[config.mk]
export PLATFORM = ihp-sg13g2
export DESIGN_NAME = lab2_proc_muldiv_iter
export DESIGN_NICKNAME = d
export VERILOG_FILES = /design/src/rtl/lab2_proc_muldiv_iter.sv
export SDC_FILE = /design/constraint.sdc
export NUM_CORES = 1
export LEC_CHECK = 0
export BUFFER_PORTS_ARGS = -buffer_cell sg13g2_buf_2
export CORE_MARGIN = 20
export CORE_UTILIZATION = 43
export DETAILED_ROUTE_END_ITERATION = 8
export PLACE_DENSITY_LB_ADDON = 0.12
export SYNTH_ARGS = -nofsm -noshare
export SYNTH_HDL_FRONTEND = slang
export SYNTH_SLANG_ARGS = --single-unit
[constraint.sdc]
create_clock -name clk -period 5.8 [get_ports clk]
set_clock_uncertainty 0.2 [all_clocks]
set_input_delay 0.29 -clock clk [delete_from_list [all_inputs] [get_ports clk]]
set_output_delay 0.29 -clock clk [all_outputs]
set_load 0.03 [all_outputs]
[src/rtl/lab2_proc_muldiv_iter.sv]
// Iterative RV32M multiply/divide unit for the X stage, with a val/rdy stream on each side.
// Multiplies use shift-add with optional zero-skip; divides use a restoring algorithm.
module lab2_proc_muldiv_iter #(
  parameter int unsigned p_nbits      = 32,
  parameter int unsigned p_skip_zeros = 1
) (
  input  logic               clk,
  input  logic               reset,
  input  logic               istream_val,
  output logic               istream_rdy,
  input  logic [2:0]         istream_fn,
  input  logic [p_nbits-1:0] istream_a,
  input  logic [p_nbits-1:0] istream_b,
  output logic               ostream_val,
  input  logic               ostream_rdy,
  output logic [p_nbits-1:0] ostream_msg
);

  localparam int unsigned NB = p_nbits;
  localparam int unsigned WB = 2 * p_nbits;
  localparam int unsigned CW = $clog2(p_nbits);
  localparam logic [2:0] FN_MUL    = 3'd0;
  localparam logic [2:0] FN_MULH   = 3'd1;
  localparam logic [2:0] FN_MULHSU = 3'd2;
  localparam logic [2:0] FN_DIV    = 3'd4;
  localparam logic [2:0] FN_REM    = 3'd6;
  localparam logic [NB-1:0] MIN_NEG = NB'(1) << (NB - 1);

  typedef enum logic [1:0] {ST_IDLE, ST_CALC, ST_DONE} state_e;

  state_e          state_q, state_d;
  logic            rdy_q, rdy_d, val_q, val_d;
  logic [NB-1:0]   msg_q, msg_d;
  logic [2:0]      fn_q, fn_d;
  logic            neg_q, neg_d, rneg_q, rneg_d;
  logic [WB-1:0]   acc_q, acc_d, mcand_q, mcand_d;
  logic [NB-1:0]   mplier_q, mplier_d;
  logic [CW-1:0]   cnt_q, cnt_d;

  // Request decode: operand magnitudes, signs and the divides resolved without iterating
  logic          in_div, sa_in, sb_in, a_neg, b_neg, in_special;
  logic [NB-1:0] a_mag, b_mag, special_res;
  always_comb begin
    in_div      = istream_fn[2];
    sa_in       = istream_fn inside {FN_MUL, FN_MULH, FN_MULHSU, FN_DIV, FN_REM};
    sb_in       = istream_fn inside {FN_MUL, FN_MULH, FN_DIV, FN_REM};
    a_neg       = sa_in & istream_a[NB-1];
    b_neg       = sb_in & istream_b[NB-1];
    a_mag       = a_neg ? NB'(0) - istream_a : istream_a;
    b_mag       = b_neg ? NB'(0) - istream_b : istream_b;
    in_special  = 1'b0;
    special_res = '0;
    if (in_div && (istream_b == '0)) begin
      in_special  = 1'b1;
      special_res = istream_fn[1] ? istream_a : '1;
    end else if (in_div && !istream_fn[0] && (istream_a == MIN_NEG) && (istream_b == '1)) begin
      in_special  = 1'b1;
      special_res = istream_fn[1] ? '0 : istream_a;
    end
  end

  // One iteration of either algorithm plus the sign fix-up applied on the final step
  logic          is_div, last, div_fit;
  logic [WB-1:0] mul_acc, prod, div_acc;
  logic [NB:0]   div_up;
  logic [NB-1:0] mplier_sh, div_rem, quot, rem, mul_res, div_res;
  always_comb begin
    is_div    = fn_q[2];
    mul_acc   = mplier_q[0] ? acc_q + mcand_q : acc_q;
    mplier_sh = mplier_q >> 1;
    prod      = neg_q ? WB'(0) - mul_acc : mul_acc;
    mul_res   = (fn_q == FN_MUL) ? prod[NB-1:0] : prod[WB-1:NB];
    div_up    = acc_q[WB-1:NB-1];
    div_fit   = div_up >= {1'b0, mcand_q[NB-1:0]};
    div_rem   = div_fit ? NB'(div_up - {1'b0, mcand_q[NB-1:0]}) : div_up[NB-1:0];
    div_acc   = {div_rem, acc_q[NB-2:0], div_fit};
    quot      = div_acc[NB-1:0];
    rem       = div_acc[WB-1:NB];
    div_res   = fn_q[1] ? (rneg_q ? NB'(0) - rem : rem)
                        : (neg_q ? NB'(0) - quot : quot);
    last      = (cnt_q == CW'(NB - 1)) ||
                (!is_div && (p_skip_zeros != 0) && (mplier_sh == '0));
  end

  // Next-state and datapath register updates
  always_comb begin
    state_d  = state_q;
    msg_d    = msg_q;
    fn_d     = fn_q;
    neg_d    = neg_q;
    rneg_d   = rneg_q;
    acc_d    = acc_q;
    mcand_d  = mcand_q;
    mplier_d = mplier_q;
    cnt_d    = cnt_q;
    case (state_q)
      ST_IDLE: begin
        if (istream_val && rdy_q) begin
          fn_d     = istream_fn;
          neg_d    = a_neg ^ b_neg;
          rneg_d   = a_neg;
          cnt_d    = '0;
          acc_d    = in_div ? {{NB{1'b0}}, a_mag} : '0;
          mcand_d  = {{NB{1'b0}}, in_div ? b_mag : a_mag};
          mplier_d = b_mag;
          if (in_special) begin
            msg_d   = special_res;
            state_d = ST_DONE;
          end else begin
            state_d = ST_CALC;
          end
        end
      end
      ST_CALC: begin
        cnt_d = cnt_q + CW'(1);
        if (is_div) begin
          acc_d = div_acc;
        end else begin
          acc_d    = mul_acc;
          mcand_d  = mcand_q << 1;
          mplier_d = mplier_sh;
        end
        if (last) begin
          msg_d   = is_div ? div_res : mul_res;
          state_d = ST_DONE;
        end
      end
      ST_DONE: begin
        if (ostream_rdy) state_d = ST_IDLE;
      end
      default: state_d = ST_IDLE;
    endcase
    rdy_d = (state_d == ST_IDLE);
    val_d = (state_d == ST_DONE);
  end

  always_ff @(posedge clk or posedge reset) begin
    if (reset) begin
      state_q  <= ST_IDLE;
      rdy_q    <= 1'b0;
      val_q    <= 1'b0;
      msg_q    <= '0;
      fn_q     <= '0;
      neg_q    <= 1'b0;
      rneg_q   <= 1'b0;
      acc_q    <= '0;
      mcand_q  <= '0;
      mplier_q <= '0;
      cnt_q    <= '0;
    end else begin
      state_q  <= state_d;
      rdy_q    <= rdy_d;
      val_q    <= val_d;
      msg_q    <= msg_d;
      fn_q     <= fn_d;
      neg_q    <= neg_d;
      rneg_q   <= rneg_d;
      acc_q    <= acc_d;
      mcand_q  <= mcand_d;
      mplier_q <= mplier_d;
      cnt_q    <= cnt_d;
    end
  end

  assign istream_rdy = rdy_q;
  assign ostream_val = val_q;
  assign ostream_msg = msg_q;

endmodule
==> results of run 1 <==
[cell families after synthesis]
kind of cell           synth area share [%]
buffers and inverters                  12.3
multiplexers                           1.92
XOR/XNOR                               9.66
AO/OA/AOI/OAI                          23.7
flip-flops                             21.6
AND/OR/NAND/NOR                        30.9
[cell usage in the layout (no fill, tap or decap), drive strengths merged]
cell	Yosys	layout
a21oi	323	323
and2	79	79
mux4	4	4
nand3	141	141
or4	15	15
nand4	74	74
buf	518	562
a22oi	122	122
nand2	427	427
mux2	41	41
a221oi	158	158
dfrbpq	205	205
xnor2	240	240
or2	59	59
o21ai	398	398
nor4	79	79
nand2b	79	79
nor3	143	143
xor2	70	70
and4	22	22
nand3b	19	19
inv	178	178
nor2	389	389
nor2b	54	54
and3	36	36
a21o	67	67
or3	19	19
[path summary, 6_finish.rpt]
| check | start | endpoint | slack [ps] |
|---|---|---|---|
| setup / recovery | mcand_q[15]$_DFFE_PP0P_ | ostream_msg[27]$_DFFE_PP0P_ | 370 |
| hold reg to reg | ostream_msg[4]$_DFFE_PP0P_ | ostream_msg[4]$_DFFE_PP0P_ | 80 |
| setup reg to reg | mcand_q[15]$_DFFE_PP0P_ | ostream_msg[27]$_DFFE_PP0P_ | 370 |
| min in group asynchronous | reset | acc_q[23]$_DFFE_PP0P_ | 150 |
| hold / removal | istream_fn[0] | fn_q[0]$_DFFE_PP0P_ | 50 |
| max in group asynchronous | reset | acc_q[4]$_DFFE_PP0P_ | 3910 |
[cell type report]
class,instances,area [um^2]
fill,6908,59500
multi-input combinational,3058,30800
sequential,205,10000
timing repair buffer,528,4020
clock buffer,34,1520
inverter,178,992
[per-layer routing]
| layer | vias to the layer above | share of wire, % | track usage, % |
|---|---|---|---|
| Metal1 | 13900 | - | - |
| Metal2 | 14100 | 42 | 30.6 |
| Metal3 | 1289 | 50 | 25.9 |
| Metal4 | 45 | 7.1 | 0.878 |
| Metal5 | - | 0.76 | 0.328 |
[stage by stage]
stage,std cells,hold slack (ps)
floorplan,3959,69.9
global placement,3969,71.8
detailed placement,3969,74.5
CTS,4003,13.9
global route,4003,32.0
finish,4003,51.7
[power by group]
part           internal [uW]  switching (uW)
sequential              2740             477
combinational           2730            5720
clock                    841             515
[registers in the layout, summed over array words and instances, names as in the netlist]
name	count
ostream_msg	32
mplier_q	32
cnt_q	5
mcand_q	64
state_q	2
rneg_q	1
fn_q	3
istream_rdy	1
neg_q	1
acc_q	64
[critical path, cell delays in order (launching register included)]
cell	delay, ps
dfrbpq_1	180
buf_1	170
nor2_2	160
a221oi_1	120
a22oi_1	300
nor4_2	150
nor4_1	530
nand3_1	610
nand3_1	290
a21o_1	170
a21oi_1	70
xnor2_1	370
nand4_1	420
nor4_2	430
nand4_1	470
buf_1	210
nor2_1	100
nand3_1	90
nor2b_1	90
a221oi_1	130
nor2_1	50
==> results.md, run 1 <==
* Chip width at 369 um
* Total chip power at 13000 uW
* Worst Hold Class: in -> reg
* Clock sinks at 205
* Yosys reg bits at 205
* Drt pass-1 iters at 5
* Worst-path maximum fanout at 8
* Most frequent cells after synthesis: nand2_1, o21ai_1, nor2_1
* Syn nets at 4030
* Synth area leader: dfrbpq_1
* Hpwl dp at 128 mm
* Worst vdd ir at 8.35 mV
* Clock transition at path regs at 30 ps
* I/O Pins at 105
* Synth top area share at 21.6%
* Setup WS post-layout at 371 ps
* Post-CTS Resized at 0
* Metal3 routed WL at 77.6 mm
* H-Tree Depth at 2
* Skew-Pair Late Insertion Delay at 280 ps
* Initial antenna violation count at 2
* Data arrival, critical path at 5380 ps
* PortBufs at 104
* CTS root buffer: buf_16
* Synth unique cells at 42
* Synth Warn # at 1
* CTS tree: built
* Mapped Area at 46600 um^2
* Critical path startpoint category: flop
* Crit path time final at 5430 ps
* Power per cell area at 275 nW/um^2
* RD Place Congestion at 0.598
* Fin nets at 4073
* Setup TNS at 0 ps
* RSZ-0062 raised after global routing: no
* Max-fanout violation count at 0
* F_max at 0.184 GHz
* N_taps at 0
* Largest net degree at the start of global routing at 9
* Site Rows at 86
* Via Count at 29.3k
* CTS max path bufs at 3
* Postcts setup bufs at 0
* R2R depth at 20
* Worst setup EP type: flop
* Mapped Avg Cell Area at 11.8 um^2
* Max_cap viols at 0
* Final Setup Violations at 0
* Metal2 WL at 65.2 mm
* Routed wire length at 155 mm
* Residual DRC at 0
* First-pass GRT wire length at 221 mm
* Die Span Y at 369 um
* Post-route design area at 47400 um^2
* Final period util at 93.6%
* Final slew viol count at 0
* GR Overflow Total at 0
* Cts hold-fix bufs at 0
* Routed Antenna Nets at 0
* Sequential share of the synthesized area at 21.6%
* Vias in the first global route at 28.0k
* CP Class: reg -> reg
* Final Core Density at 44.4%
* Share of layout cells above drive strength 1 at 4.90%
* Status: finished, final reports clean
* DIE AREA at 136000 um^2
* Core area at 107000 um^2
* Final Hold Vio Count at 0
* Post-DR wirelength/cell at 38.7 um
* Vias per inst at 7.32
* Total Routing Usage GR at 14.3%
* Data required time of the worst path at 5750 ps
* Leak pwr at 3.87 uW
* Initial DRC Count at 2313
* DR WL Metal4 at 11.0 mm
* Post-DP Area at 45900 um^2
* Slew Limit Headroom at 72.2%
* Post-synthesis cell count at 3959
* Worst Max-Slew Pin Slew at 698 ps
* Starting Density at 43.6%
* Pre-CTS WS at 572 ps
* Hold-critical path depth at 3
* Ant. Diodes at 0
* Ys flop type: dfrbpq_1
* Most common cell in the netlist: nand2_1
* Synth top area cells: dfrbpq_1, o21ai_1, xnor2_1
* TritonCTS Buffers at 31
* Layout Area Growth over Synthesis at 1.76%
Power figures use the tool's default switching activity.
==> run 2: changes to the inputs <==
Settings changed: CORE_ASPECT_RATIO from default to 1.2, CTS_CLUSTER_SIZE from default to 7, SKIP_CTS_REPAIR_TIMING from default to 1.
==> run 2 against run 1 <==
  * Via count grew 2.3%
  * Worst setup slack improved by 100 ps
  * Hold slack improved by 30 ps
  * Register-to-register slack improved by 100 ps
  * Combinational power up 1%
  * Critical path depth stayed put
  * Sequential share of layout area fell by 0.16 points
  * Sequential power grew 1%
  * Non-clock buffer count is 6 lower
  * Wire length fell by 0.61%
  * Die area about the same
  * Total power increased by 3.2%
  * Critical path type unchanged
==> results.md, run 2 (synthesis results as in run 1) <==
* Status: finished, final reports clean
* Starting Density at 43.7%
* GR Overflow Total at 0
* Slowest CP cell: nand4_1
* Site Rows at 94
* Clock transition at path regs at 30 ps
* Routed wire length at 154 mm
* CP Class: reg -> reg
* Final slew viol count at 0
* Skew-Pair Late Insertion Delay at 290 ps
* CP cell instances: buf_1 > nor2_1 > nor3_1 > buf_1 > nor2_1 > o21ai_1 > nand4_1 > or4_1 > nor4_2 > nand4_1 > nor4_2 > nand3b_1 > or4_1 > nor3_2 > nand3_1 > o21ai_1 > xor2_1 > a21oi_1 > o21ai_1 > mux2_1
* Data required time of the worst path at 5760 ps
* FF+latch area at 10000 um^2
* Final Hold Vio Count at 0
* RSZ-0062 raised after global routing: no
* Slew Limit Headroom at 74.2%
* Initial antenna violation count at 1
* Worst Max-Slew Pin Slew at 647 ps
* Worst-path maximum fanout at 8
* PortBufs at 104
* Most frequent cells in the layout: nand2_1, buf_1, o21ai_1
* Post-DR wirelength/cell at 38.5 um
* Final Setup Violations at 0
* F_max at 0.188 GHz
* Clock sinks at 205
* Core area at 107000 um^2
* Multi-input logic area at 30800 um^2
* Leak pwr at 3.83 uW
* RD Place Congestion at 0.595
* Worst vdd ir at 10.1 mV
* CTS tree: built
* N_taps at 0
* Number of fill cells at 6944
* Worst Hold Class: reg -> reg
* Worst setup EP type: flop
* Routed Antenna Nets at 0
* Max-fanout violation count at 0
* TritonCTS Buffers at 39
* Total Routing Usage GR at 14.4%
* Critical Path Max Stage Delay at 450 ps
* Via Count at 30.0k
* Drt pass-1 iters at 5
* Min Hold Slack at 82.2 ps
* I/O Pins at 105
* Die Span Y at 401 um
* Initial DRC Count at 2645
* Final period util at 91.8%
* Final Core Density at 44.8%
* DIE AREA at 136000 um^2
* Crit path time final at 5320 ps
* Ant. Diodes at 0
* Vias in the first global route at 28.0k
* Largest net degree at the start of global routing at 9
* Hpwl dp at 128 mm
* Max_cap viols at 0
* Residual DRC at 0
* First-pass GRT wire length at 222 mm
* CTS max path bufs at 3
* H-Tree Depth at 3
* Crit path top cell by count: o21ai_1
* Share of layout cells above drive strength 1 at 5.09%
* Post-route design area at 47800 um^2
* Post-DP Area at 45800 um^2
* Chip width at 340 um
* Setup TNS at 0 ps
* Power per cell area at 282 nW/um^2
* Most common cell after layout, fill and taps aside: nand2_1
* Top Registers: acc_q: 64 flops, mcand_q: 64 flops
* CTS root buffer: buf_16
* Fin nets at 4075
* Data arrival, critical path at 5280 ps
* Layout Area Growth over Synthesis at 2.51%
* Vias per inst at 7.49
* Critical path startpoint category: flop
run 2: cell types whose count changed in the layout (fill, tap and decap cells not counted):
cell,delta
buf_8,-1
buf_16,+9
buf_1,-7
dlygate4sd3_1,+1
run 2: cell type report:
class,instances,share of cell area [%]
flip-flops and latches,205,21.0
repair buffers,522,8.35
clock buffers,42,3.99
multi-input cells,3058,64.6
inverters,178,2.08
run 2: worst paths after layout:
kind	endpoint	slack [ps]	depth (start not counted)	start
max in group asynchronous	mcand_q[55]$_DFFE_PP0P_	3970	7	reset
worst min register to register	ostream_msg[1]$_DFFE_PP0P_	80	2	ostream_msg[1]$_DFFE_PP0P_
worst min-delay path	ostream_msg[1]$_DFFE_PP0P_	80	2	ostream_msg[1]$_DFFE_PP0P_
worst max register to register	ostream_msg[0]$_DFFE_PP0P_	480	20	acc_q[5]$_DFFE_PP0P_
worst max-delay path	ostream_msg[0]$_DFFE_PP0P_	480	20	acc_q[5]$_DFFE_PP0P_
min in group asynchronous	mplier_q[10]$_DFFE_PP0P_	280	2	reset
run 2: routing by layer:
metal   share of wire [%]  track usage (%)  vias up  wire length, um
Metal2                 45             34.6    14400            70100
Metal3                 46             23.5     1640            70200
Metal4                8.6            0.754       75            13200
Metal5               0.35           0.0299        -              546
Metal1                  -                -    13900                -
run 2: critical path, delay by kind of cell (launching register included):
family	cells	cell delay, ps
xor gates and xnor gates	1	180
muxes	1	150
buffers and inverters	2	430
AOI/OAI and AO/OA	4	660
and+or+nand+nor	12	3270
DFF	1	290
run 2: stage by stage:
step | cells | power (uW) | setup slack [ps]
2_1_floorplan | 3959 | 9110 | 1630
3_5_place_dp | 3962 | 11600 | 588
5_1_grt | 4005 | 14300 | 20.4
6_report | 4005 | 13400 | 476
3_3_place_gp | 3962 | 11600 | 567
4_1_cts | 4004 | 13200 | 516
run 2: where the power goes:
part,switching (uW),internal (uW)
registers,513,2740
clock network,556,1050
logic,5850,2730
total,6920,6530
==> run 3: changes to the inputs <==
Clock period 5.8 ns to 4.5 ns, I/O delays scaled along.
==> run 3 against run 2 <==
  * Clock-buffer cell count is the same
  * Combinational power increased by 32%
  * Final cell count up 3.0%
  * Worst setup slack lost 270 ps
  * Critical path type unchanged
  * Largest power group unchanged
==> results.md, run 3 (synthesis results as in run 1) <==
* Max_cap viols at 0
* DIE AREA at 136000 um^2
* Cell count after placement at 4053
* Crit path time final at 4290 ps
* First-pass GRT wire length at 220 mm
* Total Routing Usage GR at 14.4%
* Routed Antenna Nets at 0
* Chip width at 340 um
* CTS root buffer: buf_16
* I/O Pins at 105
* Final period util at 95.4%
* CP delay by family, top: simple AND/OR/NAND/NOR gates
* F_max at 0.233 GHz
* TritonCTS Buffers at 39
* Routed wire length at 154 mm
* Site Rows at 94
* Layout Area Growth over Synthesis at 4.72%
* Initial DRC Count at 2688
* Worst setup EP type: flop
* Leak pwr at 3.77 uW
* Number of fill cells at 6895
* Status: finished, final reports clean
* Min Hold Slack at 73.7 ps
* R2R depth at 25
* Initial antenna violation count at 2
* Worst Max-Slew Pin Slew at 560 ps
* Most frequent cells in the layout: buf_1, nand2_1, o21ai_1
* Slowest CP cell: a221oi_1
* Ant. Diodes at 0
* CTS tree: built
* Largest net degree at the start of global routing at 9
* Clock sinks at 205
* Worst-path maximum fanout at 8
* Via Count at 30.0k
* Critical path startpoint category: flop
* Slew Limit Headroom at 77.7%
* Core area at 107000 um^2
* RD Place Congestion at 0.620
* Residual DRC at 0
* Power per cell area at 361 nW/um^2
* Critical Path Max Stage Delay at 250 ps
* Setup WS post-layout at 206 ps
* Data required time of the worst path at 4460 ps
* Data arrival, critical path at 4250 ps
* CP Class: reg -> reg
* Worst Hold Class: in -> reg
* Fin nets at 4194
* Final Hold Vio Count at 0
* Starting Density at 43.7%
* Top Registers: acc_q: 64 flops, mcand_q: 64 flops
* Hold-critical path depth at 5
* Buffers and inverters on the worst path at 8
* Total chip power at 17600 uW
* CTS max path bufs at 3
* Clock transition at path regs at 30 ps
* N_taps at 0
* GR Overflow Total at 0
* Die Span Y at 401 um
* Hpwl dp at 128 mm
* Final slew viol count at 0
* Final Setup Violations at 0
* Critical path depth at 25
* H-Tree Depth at 3
* Setup TNS at 0 ps
* Vias per inst at 7.28
* PortBufs at 104
* Vias in the first global route at 28.2k
* Most common cell after layout, fill and taps aside: buf_1
* Skew-Pair Late Insertion Delay at 290 ps
* Fin cells at 4124
* Drt pass-1 iters at 7
* Pre-CTS WS at 6.15 ps
* Share of layout cells above drive strength 1 at 5.94%
* Post-DR wirelength/cell at 37.4 um
* Worst vdd ir at 14.6 mV
* Max-fanout violation count at 0
==> run 3: cell count changes in the layout (fill, tap and decap cells not counted) <==
cell,before,now
and3_2,3,5
a21o_1,65,64
dlygate4sd3_1,1,4
buf_8,0,2
a21oi_1,320,319
a21oi_2,3,4
buf_1,416,497
and3_1,33,31
nor4_2,19,21
nor4_1,60,58
a21o_2,2,3
buf_2,105,135
buf_4,0,3
==> run 3: path summary, 6_finish.rpt <==
check / start / endpoint / slack (ps)
worst max-delay path: acc_q[1]$_DFFE_PP0P_ / ostream_msg[2]$_DFFE_PP0P_ / 210
worst min-delay path: istream_a[22] / ostream_msg[22]$_DFFE_PP0P_ / 70
worst max register to register: acc_q[1]$_DFFE_PP0P_ / ostream_msg[2]$_DFFE_PP0P_ / 210
worst min register to register: ostream_msg[3]$_DFFE_PP0P_ / ostream_msg[3]$_DFFE_PP0P_ / 80
max in group asynchronous: reset / fn_q[1]$_DFFE_PP0P_ / 2840
min in group asynchronous: reset / ostream_msg[3]$_DFFE_PP0P_ / 170
==> run 3: where the power goes <==
group / internal [uW] / switching, uW
combinational: 3740 / 7590
clock: 1360 / 715
sequential: 3540 / 675
==> run 3: worst reg2reg max path, stage by stage, from the launching register on <==
cell and delay, ps:
dfrbpq_1 230, and3_2 190, a221oi_1 40, buf_2 120
buf_2 90, o21ai_1 100, buf_1 190, nand3_1 190
a21o_1 170, mux2_1 130, a221oi_1 250, nand4_1 200
buf_1 170, nor4_2 100, buf_2 130, nand3b_1 90
buf_2 110, or4_1 230, buf_1 180, nor3_2 110
buf_1 160, nand3_1 150, nor2b_1 110, mux4_1 240
o21ai_1 160, mux2_1 120
==> run 3: through the flow <==
step | cell area [um^2] | utilization [%]
floorplan | 46600 | -
global placement | 46500 | 43.6
detailed placement | 46500 | 43.6
CTS | 48400 | 45.4
global route | 48800 | 45.8
finish | 48800 | 45.8
==> run 3: area by class of cell <==
class	instances	area (um^2)	share of cell area, %
Timing Repair Buffer	641	4990	10.2
Clock buffer	42	1910	3.91
Sequential cell	205	10000	20.6
Multi-Input combinational cell	3058	30900	63.3
Inverter	178	992	2.03
==> run 3: routing by layer <==
metal	GRT usage, %	wire [um]	share of wire, %	vias to the layer above
Metal1	-	-	-	14100
Metal2	33.9	70000	45	14300
Metal3	23.2	70000	45	1538
Metal4	1.40	14000	9.0	36
Metal5	0.0622	355	0.23	-
